--- src/rtl/serial_adder.sv ---
// Bit-serial adder/subtractor: a single full-adder cell and a carry flop
// consume one operand bit per clock, LSB first, behind a start/busy/done handshake.
module serial_adder #(
    parameter int WIDTH  = 8,
    parameter bit SUB_EN = 1'b1
) (
    input  logic             clk,
    input  logic             rst_n,
    input  logic             start,
    input  logic [WIDTH-1:0] a,
    input  logic [WIDTH-1:0] b,
    input  logic             cin,
    input  logic             sub,
    output logic             busy,
    output logic             done,
    output logic [WIDTH-1:0] sum,
    output logic             cout,
    output logic             ovf
);

    localparam int CW = (WIDTH > 1) ? $clog2(WIDTH) : 1;

    typedef enum logic [1:0] {IDLE, RUN, DONE} state_t;

    state_t           state_reg;
    logic [WIDTH-1:0] a_reg;
    logic [WIDTH-1:0] b_reg;
    logic [WIDTH-1:0] sum_reg;
    logic             carry_reg;
    logic [CW-1:0]    cnt_reg;
    logic             busy_reg;
    logic             done_reg;
    logic             cout_reg;
    logic             ovf_reg;

    logic             do_sub;
    logic             s_bit;
    logic             carry_next;
    logic [WIDTH-1:0] sum_next;

    assign do_sub     = sub & SUB_EN;
    assign s_bit      = a_reg[0] ^ b_reg[0] ^ carry_reg;
    assign carry_next = (a_reg[0] & b_reg[0]) | (a_reg[0] & carry_reg) | (b_reg[0] & carry_reg);

    // New result bit enters at the MSB so that after WIDTH shifts bit 0 sits at the LSB.
    generate
        if (WIDTH == 1) begin : g_sum_w1
            assign sum_next = s_bit;
        end else begin : g_sum_wn
            assign sum_next = {s_bit, sum_reg[WIDTH-1:1]};
        end
    endgenerate

    always_ff @(posedge clk or negedge rst_n) begin
        if (!rst_n) begin
            state_reg <= IDLE;
            a_reg     <= '0;
            b_reg     <= '0;
            sum_reg   <= '0;
            carry_reg <= 1'b0;
            cnt_reg   <= '0;
            busy_reg  <= 1'b0;
            done_reg  <= 1'b0;
            cout_reg  <= 1'b0;
            ovf_reg   <= 1'b0;
        end else begin
            case (state_reg)
                IDLE, DONE: begin
                    done_reg <= 1'b0;
                    if (start) begin
                        // Subtraction is a + ~b + 1: invert B and seed the carry with 1.
                        a_reg     <= a;
                        b_reg     <= do_sub ? ~b : b;
                        carry_reg <= do_sub ? 1'b1 : cin;
                        cnt_reg   <= '0;
                        busy_reg  <= 1'b1;
                        state_reg <= RUN;
                    end else begin
                        state_reg <= IDLE;
                    end
                end
                RUN: begin
                    a_reg     <= a_reg >> 1;
                    b_reg     <= b_reg >> 1;
                    carry_reg <= carry_next;
                    sum_reg   <= sum_next;
                    cnt_reg   <= cnt_reg + 1'b1;
                    if (cnt_reg == CW'(WIDTH - 1)) begin
                        // carry_reg here is the carry into the MSB.
                        cout_reg  <= carry_next;
                        ovf_reg   <= carry_reg ^ carry_next;
                        busy_reg  <= 1'b0;
                        done_reg  <= 1'b1;
                        state_reg <= DONE;
                    end
                end
                default: begin
                    state_reg <= IDLE;
                    busy_reg  <= 1'b0;
                    done_reg  <= 1'b0;
                end
            endcase
        end
    end

    assign busy = busy_reg;
    assign done = done_reg;
    assign sum  = sum_reg;
    assign cout = cout_reg;
    assign ovf  = ovf_reg;

endmodule

--- config.mk ---
export PLATFORM = ihp-sg13g2
export DESIGN_NAME = serial_adder
export DESIGN_NICKNAME = d
export VERILOG_FILES = /design/src/rtl/serial_adder.sv
export SDC_FILE = /design/constraint.sdc
export NUM_CORES = 1
export LEC_CHECK = 0
export BUFFER_PORTS_ARGS = -buffer_cell sg13g2_buf_2
export CAP_MARGIN = 20
export CORE_MARGIN = 20
export CORE_UTILIZATION = 29
export DETAILED_ROUTE_END_ITERATION = 16
export GPL_ROUTABILITY_DRIVEN = 0
export GPL_TIMING_DRIVEN = 0
export PLACE_DENSITY = 0.58
export RECOVER_POWER = 25
export SYNTH_ARGS = -nofsm -noshare
export SYNTH_HDL_FRONTEND = slang
export SYNTH_SLANG_ARGS = --single-unit
--- constraint.sdc ---
create_clock -name clk -period 1.4 [get_ports clk]
set_input_delay 0.14 -clock clk [delete_from_list [all_inputs] [get_ports clk]]
set_output_delay 0.14 -clock clk [all_outputs]
set_load 0.03 [all_outputs]
==> results of run 1 <==
## worst max-delay path, cell delays in order, from the launching register on
cell	delay, ns
dfrbpq_1	0.24
nor2b_1	0.09
buf_2	0.10
buf_1	0.18
buf_8	0.13
buf_1	0.16
a22oi_1	0.09
o21ai_1	0.06
## final cells by class
cell class	count	area [um^2]
fill	604	5937
sequential	33	1617
multi-input combinational	83	965.3
timing repair buffer	42	357.4
clock buffer	9	130.6
buffer	7	127.0
inverter	15	81.65
clock inverter	7	38.10
## cells by family after synthesis
group	count (synthesis)	share of synthesized area, %
compound gates	40	14.16
xor+xnor	11	5.723
buf+inv	22	7.479
flops	33	57.94
mux	11	7.154
simple gates	21	7.544
## metrics by stage
stage          hold WS, ns  cell area [um^2]
2_1_floorplan       0.2356              2791
3_3_place_gp        0.2849              3072
3_5_place_dp        0.2910              3152
4_1_cts            0.06670              3320
5_1_grt            0.06711              3317
6_report           0.08044              3317
## worst max path at each step
stage / start / endpoint / slack, ns / cells past startpoint
final: state_reg[0] / b_reg[6] / 0.22 / 7
after global routing: state_reg[0] / b_reg[4] / 0.12 / 7
after CTS: state_reg[0] / b_reg[6] / 0.21 / 7
after detailed placement: start / b_reg[3] / 0.20 / 8
after global placement: done / b_reg[4] / 0.50 / 5
after floorplan: done / sum[2] / 0.51 / 4
## power breakdown
part           internal (uW)  switching [uW]  total, uW
clock                    250             236        486
combinational            604             612       1220
sequential              1890             190       2070
total                   2740            1040       3780
## metal layers
| layer | global-route usage, % | wire length, um | up-vias |
|---|---|---|---|
| Metal1 | - | - | 613 |
| Metal2 | 9.437 | 2776 | 458 |
| Metal3 | 6.346 | 2283 | 4 |
| Metal4 | 0 | 18 | 0 |
| Metal5 | 0 | 0 | - |
## synth_stat cells
cell and number:
nor2b_1 2, nand2b_1 1, nor2b_2 1, inv_1 15
buf_4 1, xnor2_1 4, nand2_1 4, mux2_1 11
nand2b_2 2, nand2_2 1, nor2_2 1, a21oi_1 2
nand3b_1 3, dfrbpq_1 33, buf_2 2, o21ai_1 22
nor2_1 1, buf_8 4, a22oi_1 14, nand3_1 5
xor2_1 7, a21o_1 2
==> results.md, run 1 <==
- Hold Crit Start: a[7]
- Commonest non-fill, non-tap cell in the layout: dfrbpq_1
- Die Height: 138.1 um
- Area Growth Syn to Fin: 18.86%
- CP endpoint kind: flop
- Post-route insts no fill: 196
- Pwr Density: 1139 nW/um^2
- Vias per cell: 5.485
- CP Class: flop to flop
- Max_slew headroom: 90.19%
- # H-tree levels: 3
- Leak pwr: 0.3884 uW
- Post-Route WL: 5079 um
- # Taps: 0
- Status: finished clean
- Pre-CTS setup slack: 0.2030 ns
- Setup ws final: 0.2218 ns
- Tcrit/Tclk final: 84.16%
- Syn_nets: 159
- Reg2Reg Depth: 7
- Cts bufs inserted: 9
- R2R Path Start: state_reg[0]
- Vias in the first global route: 1,204
- Mapped cell area: 2791 um^2
- Die area: 19,070 um^2
- # resized after CTS: 0
- Antenna cells: 0
- Core ar.: 9253 um^2
- Port buffer count: 31
- Pwr Total: 3777 uW
- Worst flop-to-flop path endpoint: b_reg[6]
- TritonCTS clock tree: done
- Hold Path Cell Cnt: 3
- Syn avg cell area: 20.22 um^2
- Slew Viols, Final: 0
- Leading cell types in the layout, fill and taps excluded: dfrbpq_1, buf_2, o21ai_1, inv_1, a22oi_1
- Total track usage: 3.852%
- Util after Layout: 35.84%
- HP Class: primary input to flop
- Least-Margin Pin Slew: 0.2459 ns
- Layout Skew: 0.006268 ns
- Synth Register Bits: 33
- Final hold violations: 0
- Register area share after synthesis: 57.94%
- Yosys top cell by area: dfrbpq_1
- Root Driver: buf_4
- Synth Warn #: 1
- Latest clock arrival within the worst-skew pair: 0.22 ns
- CP required: 1.49 ns
- Final ANT Viol Nets: 0
- Die W: 138.1 um
- # rows: 25
- Pins over their fanout limit: 0
- Post-synthesis cell type count: 22
- Largest net degree at the start of global routing: 9
- Worst setup SP type: flop
- Layout cell share with drive strength beyond 1: 25.51%
- Worst reg-to-reg setup slack: 0.22 ns
- Global-route wire length before repair: 7812 um
- Via count: 1,075
- Clk pin slew, worst setup/hold paths: 0.04 ns
- Critical Path Fanout Max: 8
- # Post-CTS Setup Buffers: 0
- DRC Markers: 0
- Synth area leaders: dfrbpq_1, mux2_1, o21ai_1
- Worst IR Drop VDD: 5.939 mV
- Starting Density: 30.16%
- Max_cap viols: 0
- Top-area cell type share of the netlist area: 57.94%
- GRT overflow: 0
- CTS Hold Bufs: 0
- Clock Sinks: 33
- Fmax: 848.7 MHz
- Cells after synthesis: 138
- DR pass1 iterations: 4
- Final net count: 212
- Setup TNS: 0 ns
- Min Tclk post-route: 1.178 ns
- Inst Count DP: 180
- Hold EP: a_reg[7]
- Crit path arrival time: 1.27 ns
- Routed WL per cell: 25.91 um
- Antenna violations before repair: 0
- Final Setup Violations: 0
- Post-detail-place hpwl: 3839 um
- Initial drt markers: 59
- RSZ-0062 raised after global routing: false
- Clk buf depth: 2
- IO Pins: 33
No activity file was read; power rests on OpenSTA's default activity.
==> inputs of run 2 (changes only) <==
- PLACE_DENSITY: 0.58 -> 0.6
- clock period: 1.4 -> 1.07 ns (I/O delays scaled with it)
==> results.md, run 2 (synthesized netlist as in run 1, its figures left out) <==
- Max_slew headroom: 90.74% (+0.54 points)
- CP endpoint kind: flop
- Highest Signal Layer: Metal4
- Clk pin slew, worst setup/hold paths: 0.04 ns (about the same)
- Final net count: 215 (+1.4%)
- Clk buf depth: 2 (unchanged)
- TritonCTS clock tree: done
- Die W: 138.1 um (unchanged)
- CP required: 1.18 ns (-0.31 ns)
- Final ANT Viol Nets: 0 (unchanged)
- CTS Hold Bufs: 0 (unchanged)
- Clock Sinks: 33 (unchanged)
- Pre-CTS setup slack: -0.06408 ns (-0.2671 ns)
- Root Driver: buf_4
- Pwr Total: 5011 uW (+33%)
- IO Pins: 33 (unchanged)
- Least-Margin Pin Slew: 0.2323 ns (-0.01361 ns)
- Slew Viols, Final: 0 (unchanged)
- GRT overflow: 0 (unchanged)
- DR pass1 iterations: 4 (unchanged)
- Core ar.: 9253 um^2 (unchanged)
- Worst flop-to-flop path endpoint: sum[5]
- Initial drt markers: 44 (-25%)
- Final hold violations: 0 (unchanged)
- Layout Skew: 0.003060 ns (-0.003209 ns)
- Latest clock arrival within the worst-skew pair: 0.22 ns (about the same)
- Commonest non-fill, non-tap cell in the layout: buf_2
- Critical Path Fanout Max: 8 (unchanged)
- Port buffer count: 31 (unchanged)
- Tcrit/Tclk final: 93.11% (+8.9 points)
- Antenna violations before repair: 0 (unchanged)
- Layout cell share with drive strength beyond 1: 28.14% (+2.6 points)
- CP Class: flop to flop
- R2R Path Start: done
- Leak pwr: 0.3853 uW (-0.82%)
- Starting Density: 30.16% (unchanged)
- Worst reg-to-reg setup slack: 0.07 ns (-0.15 ns)
- Post-detail-place hpwl: 3802 um (-0.96%)
- Global-route wire length before repair: 8056 um (+3.1%)
- Vias in the first global route: 1,252 (+4.0%)
- Post-Route WL: 5156 um (+1.5%)
- Area Growth Syn to Fin: 20.03%
- Antenna cells: 0 (unchanged)
- Pwr Density: 1496 nW/um^2 (+31%)
- Cts bufs inserted: 9 (unchanged)
- Pins over their fanout limit: 0 (unchanged)
- DRC Markers: 0 (unchanged)
- HP Class: primary input to flop
- Worst IR Drop VDD: 5.745 mV (-3.3%)
- Metal4 Wirelength: 9 um (-50%)
- Reg2Reg Depth: 5 (-2)
- # rows: 25 (unchanged)
- Die Height: 138.1 um (unchanged)
- Wl on Metal2: 2826 um (+1.8%)
- Status: finished clean
- # H-tree levels: 3 (unchanged)
- Total track usage: 3.941% (+0.089 points)
- Util after Layout: 36.20% (+0.35 points)
- Worst setup SP type: flop
- Leading cell types in the layout, fill and taps excluded: buf_2, dfrbpq_1, o21ai_1, inv_1, a22oi_1
- Metal3 wire len: 2320 um (+1.6%)
- Hold Path Cell Cnt: 3 (unchanged)
- # Taps: 0 (unchanged)
- Largest net degree at the start of global routing: 9 (unchanged)
- Die area: 19,070 um^2 (unchanged)
- Fmax: 1004 MHz (+18%)
- Hold Crit Start: a[7]
- Setup ws final: 0.07378 ns (-0.1480 ns)
- Hold EP: a_reg[7]
- Vias per cell: 5.648 (+3.0%)
- RSZ-0062 raised after global routing: false
- Max_cap viols: 0 (unchanged)
- Min Tclk post-route: 0.9962 ns (-0.1820 ns)
- Routed WL per cell: 25.91 um (about the same)
- Via count: 1,124 (+4.6%)
- Crit path arrival time: 1.11 ns (-0.16 ns)
- Final Setup Violations: 0 (unchanged)
[run 2: cell count changes in the layout (fill, tap and decap cells not counted), sizes merged]
| cell | change |
|---|---|
| buf | +3 |
[run 2: final cells by class]
cell class	instances	area, um^2
fill	607	5904
inverter	15	81.65
multi-input combinational	83	965.3
clock inverter	7	38.10
buffer	7	127.0
timing repair buffer	45	386.5
clock buffer	9	130.6
sequential	33	1620
[run 2: power by group]
group / switching [uW] / internal [uW] / total (uW)
registers: 252 / 2470 / 2720
clock network: 315 / 327 / 642
logic: 823 / 823 / 1650
[run 2: through the flow]
| stage | area [um^2] | std cells | hold slack (ns) | TNS, ns |
|---|---|---|---|---|
| final | 3349 | 199 | 0.04436 | 0 |
| after global routing | 3349 | 199 | 0.02587 | 0 |
| after CTS | 3333 | 197 | 0.03267 | 0 |
| after detailed placement | 3152 | 180 | 0.2743 | -0.3864 |
| after global placement | 3072 | 169 | 0.2682 | 0 |
| after floorplan | 2791 | 138 | 0.2026 | 0 |
[run 2: worst max-delay path by stage]
stage	depth (start not counted)	startpoint	slack, ns	to
after floorplan	4	done	0.18	sum[2]
after global routing	6	done	0.003	b_reg[7]
after detailed placement	8	start	-0.06	b_reg[2]
after global placement	4	state_reg[0]	0.18	a_reg[0]
final	5	done	0.07	sum[5]
after CTS	5	done	0.003	sum[6]
[run 2: repair_timing]
action,CTS,global route
gates resized for setup,3,2
setup endpoints to repair,14,15
setup buffers,1,2
pin swaps,0,1
gates cloned,0,0
[run 2: critical path, stage by stage (launching register included)]
cell	delay, ns
dfrbpq_2	0.21
nand2b_2	0.10
buf_8	0.08
buf_4	0.09
buf_1	0.19
mux2_1	0.20
[run 2: per-layer routing]
layer | vias to the layer above | track usage (%)
Metal1 | 618 | -
Metal2 | 504 | 9.753
Metal3 | 2 | 6.419
Metal4 | 0 | 0
Metal5 | - | 0
==> inputs of run 3 (changes only) <==
- ABC_AREA: not set -> 1
- PLACE_DENSITY: 0.6 -> 0.59
==> results.md, run 3 <==
- Synth area leaders: dfrbpq_1, nand2_1, o21ai_1
- DR pass1 iterations: 3 (-1)
- Pins over their fanout limit: 0 (unchanged)
- Post-Route WL: 4912 um (-4.7%)
- Critical Path Fanout Max: 8 (unchanged)
- Latest clock arrival within the worst-skew pair: 0.22 ns (about the same)
- Area Growth Syn to Fin: 19.68%
- Max_slew headroom: 90.31% (-0.42 points)
- Initial drt markers: 65 (+48%)
- Cells after synthesis: 168 (+22%)
- Clk pin slew, worst setup/hold paths: 0.04 ns (about the same)
- Global-route wire length before repair: 7920 um (-1.7%)
- Clk buf depth: 2 (unchanged)
- Status: finished clean
- Commonest non-fill, non-tap cell in the layout: nand2_1
- Pre-CTS setup slack: 0.03167 ns (+0.09575 ns)
- Count leader, synth: nand2_1
- Die W: 138.8 um (+0.51%)
- Synth Register Bits: 33 (unchanged)
- Metal3 wire len: 2406 um (+3.7%)
- Least-Margin Pin Slew: 0.2429 ns (+0.01058 ns)
- Die area: 19,260 um^2 (+1.0%)
- Layout Skew: 0.004361 ns (+0.001302 ns)
- XOR/XNOR Fraction of Synth Area: 3.590% (-2.1 points)
- Area after DPL: 3184 um^2 (+1.0%)
- Util after Layout: 36.43% (+0.23 points)
- Antenna violations before repair: 0 (unchanged)
- TritonCTS clock tree: done
- Routed WL per cell: 21.45 um (-17%)
- Slew Viols, Final: 0 (unchanged)
- Compound-gate portion of the synthesized area: 10.50% (-3.7 points)
- Layout cell share with drive strength beyond 1: 25.76% (-2.4 points)
- Pwr Density: 1435 nW/um^2 (-4.1%)
- Fillers: 616 (+1.5%)
- # Taps: 0 (unchanged)
- Setup ws final: 0.09320 ns (+0.01942 ns)
- Vias per cell: 5.183 (-8.2%)
- Register area share after synthesis: 57.12% (-0.82 points)
- Min Tclk post-route: 0.9768 ns (-0.01942 ns)
- IO Pins: 33 (unchanged)
- Final Setup Violations: 0 (unchanged)
- HP Class: primary input to flop
- Syn avg cell area: 16.85 um^2 (-17%)
- Post-route insts no fill: 229 (+15%)
- GRT overflow: 0 (unchanged)
- # H-tree levels: 3 (unchanged)
- Post-route cell area: 3387 um^2 (+1.1%)
- Core ar.: 9299 um^2 (+0.49%)
- Die Height: 138.8 um (+0.51%)
- Wl on Metal2: 2474 um (-12%)
- CP cell instances: nand2_2, buf_8, buf_1, nor2_2, nand2_1, o21ai_1
- Synth Warn #: 1 (unchanged)
- Post-synth top flop: dfrbpq_1
- Via count: 1,187 (+5.6%)
- Worst setup SP type: flop
- Cts bufs inserted: 9 (unchanged)
- Largest net degree at the start of global routing: 9 (unchanged)
- CTS Hold Bufs: 0 (unchanged)
- Clock Sinks: 33 (unchanged)
- Largest family of logic cells by synthesized area: simple AND/OR/NAND/NOR gates
- Starting Density: 30.44% (+0.28 points)
- CP bufs+invs: 2 (-1)
- Leak pwr: 0.3845 uW (-0.19%)
- Final net count: 245 (+14%)
- Setup TNS: 0 ns (unchanged)
- Port buffer count: 31 (unchanged)
- Tcrit/Tclk final: 91.29% (-1.8 points)
- Crit path arrival time: 1.07 ns (-0.04 ns)
- # rows: 25 (unchanged)
- RSZ-0062 raised after global routing: false
- Mapped cell area: 2830 um^2 (+1.4%)
- Post-synthesis mux area share: 0.7052% (-6.4 points)
- Final ANT Viol Nets: 0 (unchanged)
- Top-area cell type share of the netlist area: 57.12% (-0.82 points)
- Metal4 Wirelength: 31 um (+240%)
- CP Class: flop to flop
- Post-synthesis cell type count: 19 (-14%)
- Yosys top cell by area: dfrbpq_1
- CP endpoint kind: flop
- Antenna cells: 0 (unchanged)
- Inst Count DP: 209 (+16%)
- DRC Markers: 0 (unchanged)
- Most frequent cells after synthesis: nand2_1, dfrbpq_1, inv_1
- Largest delay share family, worst path: simple AND/OR/NAND/NOR gates
- Post-detail-place hpwl: 3760 um (-1.1%)
- Worst IR Drop VDD: 13.02 mV (+130%)
- Final hold violations: 0 (unchanged)
- Simple-gate portion of the synthesized area: 18.66% (+11 points)
- CP required: 1.17 ns (about the same)
- Leading cell types in the layout, fill and taps excluded: nand2_1, buf_2, dfrbpq_1
- Max_cap viols: 0 (unchanged)
- Vias in the first global route: 1,297 (+3.6%)
- Root Driver: buf_4
- Syn_nets: 189 (+19%)
- Total track usage: 3.786% (-0.16 points)
- Max incr delay on CP: 0.23 ns (+0.02 ns)
- Fmax: 1024 MHz (+2.0%)
- Slowest CP cell: dfrbpq_1
-- run 3: layer usage --
metal / part of all wire, % / vias up / global-route usage [%]
Metal1: - / 679 / -
Metal3: 49 / 4 / 6.779
Metal5: 0 / - / 0
Metal4: 0.63 / 0 / 0
Metal2: 50 / 504 / 8.551
-- run 3: cell type report --
class | instances | area, um^2 | share of cell area [%]
inverter | 23 | 143.3 | 4.231
timing repair buffer | 45 | 388.3 | 11.46
multi-input combinational | 106 | 947.1 | 27.96
sequential | 33 | 1617 | 47.72
buffer | 6 | 123.4 | 3.642
clock buffer | 9 | 130.6 | 3.856
clock inverter | 7 | 38.10 | 1.125
-- run 3: cell families (layout without fill, tap and decap cells) --
group,Yosys count,after routing
muxes,1,1
and+or+nand+nor,67,67
buffers and inverters,29,90
xor gates and xnor gates,7,7
AOI/OAI and AO/OA,31,31
DFF,33,33
-- run 3: worst min-delay path, stage by stage --
cell and delay, ns:
buf_2 0.06, nand2_1 0.03, o21ai_1 0.04
-- run 3: final timing paths --
path                              start   endpoint  slack, ns  depth (start not counted)
hold / removal                     a[7]   a_reg[7]       0.05                          3
min in group asynchronous         rst_n  carry_reg       0.21                          2
max in group asynchronous         rst_n     sum[2]       0.31                          4
hold reg to reg                    busy       busy       0.29                          2
setup reg to reg           state_reg[0]       cout       0.09                          6
setup / recovery           state_reg[0]       cout       0.09                          6
-- run 3: report_power, final --
| part | internal [uW] | switching, uW |
|---|---|---|
| Clock | 327 | 305 |
| Combinational | 683 | 887 |
| Sequential | 2460 | 201 |
-- run 3: per-stage QoR --
stage	hold WS, ns	total power (uW)
after CTS	0.03972	4867
after detailed placement	0.2774	4224
after global routing	0.02398	5185
final	0.04654	4862
after global placement	0.2764	4154
after floorplan	0.2040	3751
-- run 3: repair_timing --
| item | 4_1_cts | 5_1_grt |
|---|---|---|
| setup buffers | 0 | 4 |
| endpoints found under the hold margin | 0 | 0 |
| gates resized for setup | 0 | 3 |
| setup endpoints to repair | 0 | 14 |
